==> src/rtl/chunked_serial_adder.sv <==
// Multi-cycle adder/subtractor: one CHUNK-bit slice per clock with a registered carry,
// so wide operands never build a full-width combinational carry chain.
//
// state | meaning
// IDLE  | Ready=1, waiting for Start; result outputs hold the last completed value
// RUN   | one chunk per edge, least significant chunk first; cnt counts chunks left
module chunked_serial_adder #(
  parameter int WIDTH = 16,
  parameter int CHUNK = 4
) (
  input  logic             Clk,
  input  logic             Reset_n,
  input  logic             Start,
  input  logic [WIDTH-1:0] A,
  input  logic [WIDTH-1:0] B,
  input  logic             Cin,
  input  logic             Sub,
  output logic             Ready,
  output logic             Busy,
  output logic [WIDTH-1:0] Sum,
  output logic             Carry,
  output logic             Overflow,
  output logic             Done
);

  localparam int N  = WIDTH / CHUNK;
  localparam int CW = (N > 1) ? $clog2(N) : 1;

  typedef enum logic {IDLE, RUN} state_t;

  state_t           state;
  logic [WIDTH-1:0] a_sh;
  logic [WIDTH-1:0] b_sh;
  logic [WIDTH-1:0] acc;
  logic [WIDTH-1:0] acc_next;
  logic             carry_r;
  logic [CW-1:0]    cnt;
  logic [CHUNK:0]   slice;
  logic             msb_cin;

  // Operands shift right so the active chunk always sits in the low bits.
  assign slice = {1'b0, a_sh[CHUNK-1:0]} + {1'b0, b_sh[CHUNK-1:0]}
               + {{CHUNK{1'b0}}, carry_r};

  // On the last chunk the low operand bits are the word MSBs; recover the carry into the MSB.
  assign msb_cin = a_sh[CHUNK-1] ^ b_sh[CHUNK-1] ^ slice[CHUNK-1];

  generate
    if (N == 1) begin : g_single
      assign acc_next = slice[CHUNK-1:0];
    end else begin : g_multi
      assign acc_next = {slice[CHUNK-1:0], acc[WIDTH-1:CHUNK]};
    end
  endgenerate

  always_ff @(posedge Clk) begin
    if (!Reset_n) begin
      state    <= IDLE;
      Ready    <= 1'b1;
      Busy     <= 1'b0;
      Sum      <= '0;
      Carry    <= 1'b0;
      Overflow <= 1'b0;
      Done     <= 1'b0;
      a_sh     <= '0;
      b_sh     <= '0;
      acc      <= '0;
      carry_r  <= 1'b0;
      cnt      <= '0;
    end else begin
      Done <= 1'b0;
      case (state)
        IDLE: begin
          if (Start) begin
            a_sh    <= A;
            b_sh    <= Sub ? ~B : B;
            carry_r <= Cin ^ Sub;
            cnt     <= CW'(N - 1);
            Ready   <= 1'b0;
            Busy    <= 1'b1;
            state   <= RUN;
          end
        end
        RUN: begin
          a_sh    <= a_sh >> CHUNK;
          b_sh    <= b_sh >> CHUNK;
          acc     <= acc_next;
          carry_r <= slice[CHUNK];
          cnt     <= cnt - 1'b1;
          if (cnt == '0) begin
            Sum      <= acc_next;
            Carry    <= slice[CHUNK];
            Overflow <= msb_cin ^ slice[CHUNK];
            Done     <= 1'b1;
            Ready    <= 1'b1;
            Busy     <= 1'b0;
            state    <= IDLE;
          end
        end
        default: state <= IDLE;
      endcase
    end
  end

endmodule

==> config.mk <==
export PLATFORM = asap7
export DESIGN_NAME = chunked_serial_adder
export DESIGN_NICKNAME = d
export VERILOG_FILES = /design/src/rtl/chunked_serial_adder.sv
export SDC_FILE = /design/constraint.sdc
export NUM_CORES = 1
export LEC_CHECK = 0
export BUFFER_PORTS_ARGS = -buffer_cell BUFx2_ASAP7_75t_R
export CELL_PAD_IN_SITES_DETAIL_PLACEMENT = 1
export CELL_PAD_IN_SITES_GLOBAL_PLACEMENT = 2
export CORE_AREA = 1 1 10.7 13.3
export CORNER = BC
export DETAILED_ROUTE_END_ITERATION = 10
export DIE_AREA = 0 0 11.7 14.3
export PLACE_DENSITY_LB_ADDON = 0.1
export SETUP_SLACK_MARGIN = 5.0
export SYNTH_ARGS = -nofsm -noshare
export SYNTH_HDL_FRONTEND = slang
export SYNTH_SLANG_ARGS = --single-unit
==> constraint.sdc <==
# times in ps, capacitances in fF
create_clock -name Clk -period 429 [get_ports Clk]
set_input_delay 85.8 -clock Clk [delete_from_list [all_inputs] [get_ports Clk]]
set_output_delay 85.8 -clock Clk [all_outputs]
set_load 1 [all_outputs]
* Word-level counts from Yosys, hierarchy flattened *
Index checks and enable logic that the tools add are counted.

storage, ports and cells
  input port bits = 37
  register bits = 73
  output and inout bits = 21
  logic and storage cells = 46

operators by class
  reduce and logical (&&, ||, !) cells = 4
  bitwise gates (word level) = 6
  equal/unequal tests = 2
  $add $sub $neg = 3
  multiplexer cells = 19

operators by type and width
  kind                                              number
  case mux 16 bit (2 select lines)                  2
  2-to-1 mux 16 bit                                 3
  inverter 16 bit                                   1
  2-to-1 mux 1 bit                                  8
  case mux 1 bit (2 select lines)                   4
  AND reduction 2 bit                               3
  adder 4 x 4 -> 5 bit                              1
  adder 5 x 1 -> 5 bit                              1
  case mux 2 bit (2 select lines)                   1
  XOR 1 bit                                         4
  zero test 2 bit                                   1
  2-to-1 mux 2 bit                                  1
  != test 2 x 1 -> 1 bit, second input constant     1
  != test 2 bit, second input constant              1
  subtractor 2 x 1 -> 2 bit, second input constant  1
  inverter 1 bit                                    1

* Longest topological paths before layout *
Gate-level depths: netlist (run 1).

  depth in word-level cells = 4
  mapped depth = 9

* Least setup slack after synthesis (run 1) *
No wires, ideal clock.

  kind = reg2reg
  from = reg b_sh[0]
  to = reg acc[15]
  data required time = 413.6 ps
  library setup time = 15.4 ps
  stages on the path, launching flop included = 10
  clock period less this slack = 222.9 ps
  slack = 206.1 ps
  arrival time = 207.5 ps
  cells stage by stage = DFFHQNx1 INVx1 FAx1 INVx1 FAx1 FAx1 XOR2x2 XNOR2x1 OR3x1 NAND2x1

between the ends
  longest elaborated chain between the ends = 2

RTL lines
  item                      RTL line  RTL
  start: declaration        33        logic [WIDTH-1:0] b_sh;
  start signal: assignment  76        b_sh <= Sub ? ~B : B;
  start signal: assignment  86        b_sh <= b_sh >> CHUNK;
  adder 4 x 4 -> 5 bit      42        assign slice = {1'b0, a_sh[CHUNK-1:0]} + {1'b0, b_sh[CHUNK-1:0]}
  adder 5 x 1 -> 5 bit      43        + {{CHUNK{1'b0}}, carry_r};
  end signal: assignment    87        acc <= acc_next;
  end: declaration          34        logic [WIDTH-1:0] acc;

Every way passes these cells.
A chain may end at the register's enable or synchronous reset.

* Final worst setup path (run 1) *
  from = reg state
  to = reg cnt[0]

between the ends
  longest elaborated chain between the ends = 2
  elaborated cells on any way between the ends = 3
  classes of those cells = 1 x eq/ne; 1 x mux; 1 x bitwise

RTL lines
  item                                                              RTL line  RTL
  start: declaration                                                31        state_t state;
  start signal: assignment                                          58        state <= IDLE;
  start signal: assignment                                          81        state <= RUN;
  start signal: assignment                                          97        state <= IDLE;
  inverter 1 bit                                                    n/a
  case mux 2 bit (2 select lines) or != test 2 bit (tied branches)  n/a
  end signal: assignment                                            78        cnt <= CW'(N - 1);
  end signal: assignment                                            89        cnt <= cnt - 1'b1;
  end: declaration                                                  37        logic [CW-1:0] cnt;

Parallel ways exist; a longest one is shown, timed or not.

==> results of run 1 <==
[worst min path at each step]
stage / startpoint / endpoint / slack [ps]
global route: acc[5] / Sum[1] / 35
floorplan: acc[8] / Sum[4] / 34
CTS: acc[5] / Sum[1] / 34
detailed placement: Sum[9] / Sum[9] / 36
finish: acc[5] / Sum[1] / 34
global placement: acc[6] / Sum[2] / 35
[cells by family (layout without fill, tap and decap cells)]
group | count (synthesis) | in the layout | share of synthesized area, %
xor gates and xnor gates | 21 | 21 | 7.459
and+or+nand+nor | 79 | 79 | 14.79
AOI/OAI and AO/OA | 81 | 81 | 22.63
DFF | 69 | 69 | 43.07
buffers and inverters | 66 | 111 | 10.17
adders and majority gates | 5 | 5 | 1.873
[final cells by class]
type | instances | area, um2 | share of cell area (%)
sequential | 69 | 20.12 | 38.63
clock inverter | 1 | 0.07290 | 0.1400
inverter | 39 | 1.764 | 3.387
clock buffer | 13 | 1.414 | 2.716
timing repair buffer | 58 | 4.243 | 8.147
tap | 90 | 2.624 | 5.039
multi-input combinational | 186 | 21.84 | 41.94
[cell usage in the layout (no fill, tap or decap)]
cell type,count
INVx2,2
XNOR2x2,7
BUFx12,1
NAND2x1,59
FAx1,3
AND2x2,1
AO32x1,12
BUFx4f,1
NOR2x1,14
BUFx2,59
DFFHQNx1,69
OR3x1,5
XOR2x2,6
OAI21x1,1
BUFx4,9
AOI211x1,12
INVx1,36
AOI21x1,2
XNOR2x1,8
BUFx3,1
OA21x2,1
MAJx2,2
OA211x2,34
AO21x1,2
OAI22x1,17
INVx3,2
[flip-flops by register name, indices dropped and copies added (netlist names)]
register  count
Busy          1
Carry         1
Done          1
Overflow      1
Ready         1
Sum          16
a_sh         16
acc          12
b_sh         16
carry_r       1
cnt           2
state         1
[metal layers]
layer	part of all wire [%]	GRT usage [%]	vias up	wire length [um]
M7	0	0	-	0
M1	-	-	1140	-
M5	4.7	3.232	0	37
M2	40	12.23	1474	310
M4	6.2	2.146	41	48
M3	49	11.82	109	382
M6	0	0	0	0
[Yosys cell counts (3+ instances only)]
master and n:
FAx1 3, NAND2x1 59, BUFx6f 4, INVx1 36
AO32x1 12, BUFx12f 3, OAI22x1 17, XNOR2x1 8
BUFx2 11, OR3x1 5, OA211x2 34, NOR2x1 14
DFFHQNx1 69, AOI211x1 12, XNOR2x2 7, BUFx3 8
XOR2x2 6
[per-stage QoR]
step	std cells	instance area, um2	worst slack, ps
after global placement	442	50.59	121.5
after global routing	456	52.08	149.1
final	456	52.08	163.7
after floorplan	321	46.71	206.1
after CTS	456	52.08	161.4
after detailed placement	442	50.59	122.3
[worst reg2reg max path, stage by stage (launching register included)]
cell,delay [ps]
DFFHQNx1,95
INVx1,95
OR3x1,47
OA211x2,27
[where the power goes]
group	switching [mW]	total (mW)	internal, mW
clock network	0.0811	0.159	0.0783
registers	0.0182	0.287	0.268
logic	0.0487	0.0994	0.0507
total	0.148	0.545	0.397
==> impl.org, run 1 <==
** Min path
- Hold depth :: 1
- The tightest min-delay check is of the flop to flop type.

** Logic synthesis
- Counting distinct cell types in the post-synthesis netlist gives 26.
- Sequential area share after synthesis :: 43.07%
- Netlist Area Pre-Place :: 46.71 um2
- In the synthesized netlist the async set-or-reset flop fraction comes to 0%.
- Library cell with the largest summed area after synthesis :: DFFHQNx1
- Among all flip-flop cells after synthesis, the most frequent one is DFFHQNx1.
- Syn Area/Cell :: between 0.1 and 0.15 um2
- Nets in the synthesized netlist :: about 360
- In the post-synthesis netlist, the biggest area contributors are DFFHQNx1, NAND2x1, OA211x2.
- Counting flops and latches in the post-synthesis netlist gives 69.
- Warnings from Yosys :: 1
- Synthesis handed over a netlist of about 320 instances.
- Of the post-synthesis cell area, the dominant cell type holds 43.07%.

** Setup path
- Worst Path Buf+Inv :: 1
- The critical path starts at state.
- The worst register-to-register path has a depth of 3.
- In this design, the stage delay of the slowest critical-path cell is about 95 ps.
- The worst setup path is launched from a flop.
- Data arrival time of the critical path :: 310 ps
- Capturing element type of the critical path :: flop
- Largest fanout on the critical path :: 24
- Setup CP Type :: flop to flop
- In this run the number of cells on the critical path is 3.
- Worst reg2reg endpoint :: cnt[0]
- Critical Path Sink :: cnt[0]
- Setup slack on the worst flop-to-flop path :: 164 ps
- STA puts the critical path data required time at 474 ps.
- Among all stages on the critical path, the largest delay is contributed by DFFHQNx1.
- Reg-to-Reg Start :: state
- Kind of cell adding the most delay to the critical path :: flip-flops
- Crit-path cells :: INVx1, OR3x1, OA211x2

** Place
- Weighted congestion at the end of routability-driven global placement :: 0.5078
- Detail Placement HPWL :: 536.3 um
- Input and output buffers added on the ports amount to 57.

** Pwr
- Power Total :: between 0.5 and 0.6 mW
- Static leakage :: 29.56 nW
- Peak supply drop :: 0.002829 V
- For this design the ratio of total power to cell area is 10470 mW/mm2.

** Timing
- Maximum operating frequency :: 3.770 GHz
- Across all hold checks on the routed design, the worst slack comes to 33.98 ps.
- Final number of max-transition violations :: 0
- The worst pin sits at a relative slew slack of around 43%.
- Clock Skew :: 2.800 ps
- Setup violations remaining at the end of the flow were counted as 0.
- The worst path needs between 200 and 300 ps of the cycle, external delays included.
- Final cycle utilization of the critical path :: 61.84%
- Total negative slack :: 0 ps
- Slew at the pin closest to its max-slew limit :: 182.5 ps
- Count of final hold-check violations :: 0
- Setup repair after global routing missed its margin :: no

** Global route
- Vias in the first global route :: 2891
- Largest net degree at the start of global routing :: 43
- After global routing the overflow that remains totals 0.
- The first global-routing pass estimated 1305 um of wire.
- Combined global-route utilization of all metal layers :: around 6.0%

** Clocking
- Clock Sink Count :: between 60 and 70
- After clock tree synthesis, the repair step resized 0 gates.
- After clock tree synthesis, the clock-pin slew on the worst setup and hold paths is 16 ps.
- At the later pin of the worst-skew pair, clock insertion delay measures 46 ps.
- The H-tree generated during clock tree synthesis spans 3 levels.
- The clock passes through at most 2 buffers.
- Clock buffers created by TritonCTS :: 9
- In this run the post-CTS setup repair buffer count came out at 0.
- CTS tree :: built
- Root cell of the clock tree :: BUFx4
- Number of buffers inserted by hold repair at cts :: 0

** Layout
- Filler cell count :: 742
- For this run, the share of the core covered by cells in the final layout is 44.35%.
- Of the cells placed in the final design, the portion with a size suffix greater than 1 is 34.43%.
- Synth-to-layout area growth :: 11.49%
- Antenna diode count :: 0
- Number of nets in the layout :: 403

** Detailed routing
- Routed length per placed instance :: 1.708 um
- The routed layout has 2764 vias.
- The count of nets left with antenna violations once routing finished came out at 0.
- Via density per instance :: 6.061
- Length of the first detailed-routing pass in iterations :: 4
- Number of DRC markers after the initial detailed-route iteration :: 81
- After detailed routing, the number of remaining DRC violations is 0.
- Routed wire length :: ~800 um

** Run status
- The run finished with clean final reports.

** Run
- The tool flagged a number of max-cap violations equal to 0.

** Floorplan
- In this run the count of I/O pins placed on the die edge is 58.
- In this run the vertical extent of the chip is between 10 and 15 um.
- Number of cell rows :: 45
- The die covers 167.3 um2.
- The die is approximately 12 um wide.
- For this configuration, the core starts out at a cell density of 39.78%.
- Core Box Area :: around 120 um2
No activity file was read; power rests on OpenSTA's default activity.
==> run 2: changes to the inputs <==
--- a/config.mk
+++ b/config.mk
@@ -8,10 +8,10 @@
 export BUFFER_PORTS_ARGS = -buffer_cell BUFx2_ASAP7_75t_R
 export CELL_PAD_IN_SITES_DETAIL_PLACEMENT = 1
 export CELL_PAD_IN_SITES_GLOBAL_PLACEMENT = 2
-export CORE_AREA = 1 1 10.7 13.3
+export CORE_AREA = 1 1 11.6 14.5
 export CORNER = BC
 export DETAILED_ROUTE_END_ITERATION = 10
-export DIE_AREA = 0 0 11.7 14.3
+export DIE_AREA = 0 0 12.6 15.5
 export PLACE_DENSITY_LB_ADDON = 0.1
 export SETUP_SLACK_MARGIN = 5.0
 export SYNTH_ARGS = -nofsm -noshare
==> constraint.sdc (replaced) <==
# times in ps, capacitances in fF
create_clock -name Clk -period 240 [get_ports Clk]
set_input_delay 48 -clock Clk [delete_from_list [all_inputs] [get_ports Clk]]
set_output_delay 48 -clock Clk [all_outputs]
set_load 1 [all_outputs]
==> run 2 against run 1 <==
- fmax is 20% higher
- flip-flop and latch count stayed put
- critical path depth is 6 higher
- sequential power is 77% higher
- total power is 98% higher
- sequential share of layout area is 1.5 points lower
- critical path type unchanged
- die area is 17% higher
- setup slack worse by 150 ps
- cell count is 5.0% higher
- count of clock-buffer cells in the layout stayed put
- worst hold slack worse by 14 ps
==> impl.org, run 2 (synthesis results as in run 1) <==
** Run status
- Result of the run :: finished clean

** Detailed routing
- Length of routed wiring on M2 :: 330 um (+6.5%)
- The via density per instance came to 5.896 (-2.7%).
- Routed wire length :: 834 um (+7.1%)
- The detailed-routed wire length on M4 came to 44 um (-8.3%).
- Routed length per placed instance :: 1.741 um (+1.9%)
- Number of DRC markers after the initial detailed-route iteration :: 102 (+26%)
- Total M3 wirelength after detailed routing :: 420 um (+9.9%)
- The first-pass iteration count of the detailed router was 4 (unchanged).
- The final routed DRC violation total came to 0 (unchanged).
- The count of nets left with antenna violations after detail routing came to 0 (unchanged).
- The routed via count was 2824 (+2.2%).

** Setup path
- Traced cell by cell, the critical path runs through INVx1, FAx1, INVx1, FAx1, FAx1, XOR2x2, XNOR2x1, OR3x1, NAND2x1.
- The critical path is of the flop to flop type.
- The worst setup path is launched from a flop.
- Max incr delay on CP :: 40 ps (-54 ps)
- Largest fanout on the critical path :: 2 (-92%)
- For this design, the slowest cell found on the critical path is DFFHQNx1.
- Required time at the endpoint of the critical path :: 279 ps (-195 ps)
- The arrival time of the worst setup path came to 261 ps (-49 ps).
- Capturing element type of the critical path :: flop
- Counting stages on the worst path, the most repeated cell is FAx1.

** Global route
- Largest net degree at the start of global routing :: 30 (-30%)
- M4 track demand over resource :: 2.287% (+0.14 points)
- Wire length of the first global-routing pass :: 1377 um (+5.5%)
- The M2 global-route usage was 10.94% (-1.3 points).
- The via count of the first global-routing pass is 2979 (+3.0%).
- GRT M3 Usage :: 11.26% (-0.56 points)
- Combined global-route utilization of all metal layers :: 5.505% (-0.51 points)
- The layer flagged by global routing as most heavily used is M3.
- The remaining global-route overflow came to 0 (unchanged).

** Clocking
- Number of buffers inserted by hold repair at cts :: 0 (unchanged)
- Root cell of the clock tree :: BUFx4
- Clock Sink Count :: 69 (unchanged)
- Number of buffers inserted by post-CTS setup repair :: 0 (unchanged)
- The number of gates given a new drive strength after cts came to 0 (unchanged).
- Clock buffers created by TritonCTS :: 9 (unchanged)
- Clock latency at the later pin of the worst-skew pair :: 47 ps (about the same)
- Clock transition at the register clock pins on the worst setup and hold paths after CTS :: 17 ps (about the same)
- # H-tree levels :: 3 (unchanged)
- The worst-case clock buffer depth is 2 (unchanged).
- CTS tree :: built

** Timing
- Setup repair after global routing missed its margin :: no
- Total negative slack :: 0 ps (unchanged)
- The final-report hold violation count came to 0 (unchanged).
- Slew at the pin closest to its max-slew limit :: 105.7 ps (-76.87 ps)
- Final cycle utilization of the critical path :: 92.43% (+31 points)
- The post-layout minimum cycle time was 221.8 ps (-43.46 ps).
- The number of endpoints failing setup at the final stage is 0 (unchanged).
- Worst slew margin relative to its limit :: 66.98% (+24 points)
- The clock tree skew after final layout came to 2.400 ps (-0.3997 ps).
- The tightest hold margin was 19.65 ps (-14.32 ps).
- The final-report max-slew violation count is 0 (unchanged).
- Maximum operating frequency :: 4.508 GHz (+20%)

** Run
- Max-capacitance violation count :: 0 (unchanged)

** Floorplan
- Number of top-level pins :: 58 (unchanged)
- Die outline height :: 15.50 um (+8.4%)
- The die area is 195.3 um2 (+17%).
- The area of the placeable core is 139.3 um2 (+19%).
- Number of cell rows :: 49 (+8.9%)
- The starting density of the core came to 33.53% (-6.2 points).
- The chip width came to 12.60 um (+7.7%).

** Layout
- The number of filler cells placed in the layout is 832 (+12%).
- Antenna diode count :: 0 (unchanged)
- Storage cell area :: 20.12 um2 (unchanged)
- Fraction of final layout cells sized beyond drive strength 1 :: 37.01% (+2.6 points)
- Number of nets in the layout :: 416 (+3.2%)
- Most frequent cells in the layout :: DFFHQNx1, NAND2x1, BUFx2
- The multi-input combinational cell area came to 21.84 um2 (unchanged).
- Compared with the post-synthesis result, the final layout area differs by 16.04%.
- Leading cell type in the layout, fill and taps excluded :: DFFHQNx1
- The largest registers in the layout are Sum x16, a_sh x16, b_sh x16.

** Pwr
- The standby leakage power is 31.55 nW (+6.7%).
- The power per cell area is 19880 mW/mm2 (+90%).
- Peak supply drop :: 0.006083 V (+120%)

** Place
- The last weighted congestion value of the routability-driven placer was 0.5155 (+1.5%).
- The number of port buffers was 57 (unchanged).
- The HPWL after detailed placement was 598.9 um (+12%).

** Min path
- Type of the tightest min-delay check :: input pin to flop
[run 2: changes by cell type in the layout (fill, tap and decap cells not counted), sizes merged]
cell,change
BUF,+13
INV,+2
[run 2: area by class of cell]
type / instances / area share [%]
inverters: 39 / 3.254
well taps: 98 / 5.272
repair buffers: 71 / 10.03
clock inverters: 3 / 0.4572
multi-input cells: 186 / 40.29
clock buffers: 13 / 3.577
flip-flops and latches: 69 / 37.12
[run 2: path summary, 6_finish.rpt]
kind                   to  slack, ps  cells after the start  startpoint
hold reg to reg    Sum[6]         35                      1     acc[10]
setup reg to reg  acc[15]         18                      9     b_sh[0]
setup / recovery  acc[15]         18                      9     b_sh[0]
hold / removal    carry_r         20                      2     Reset_n
[run 2: routing by layer]
layer / part of all wire [%] / up-vias
M7: 0 / -
M6: 0 / 0
M5: 4.6 / 0
M4: 5.3 / 38
M3: 50 / 103
M2: 40 / 1517
M1: - / 1166
[run 2: worst max-delay path, delay by kind of cell, from the launching register on]
kind / cells / cell delay [ps]
fa+ha+maj: 3 / 71
xor+xnor: 2 / 43
buf+inv: 2 / 25
flops: 1 / 40
simple gates: 2 / 33
[run 2: per-stage QoR]
stage          cells  util [%]  area [um2]  total power, mW  setup WS (ps)
2_1_floorplan    321         -       46.71           0.6828          17.13
3_3_place_gp     460     37.15       51.76           0.7109          10.58
3_5_place_dp     460     37.15       51.76           0.7121          7.299
4_1_cts          476     38.72       53.95            1.087          9.321
5_1_grt          479     38.91       54.21            1.111          7.222
6_report         479     38.91       54.21            1.078          18.18
[run 2: power by group]
part / switching, mW / leakage [nW] / internal (mW)
Combinational: 0.0918 / 18.5 / 0.0947
Clock: 0.164 / 1.86 / 0.218
Sequential: 0.0302 / 11.2 / 0.479
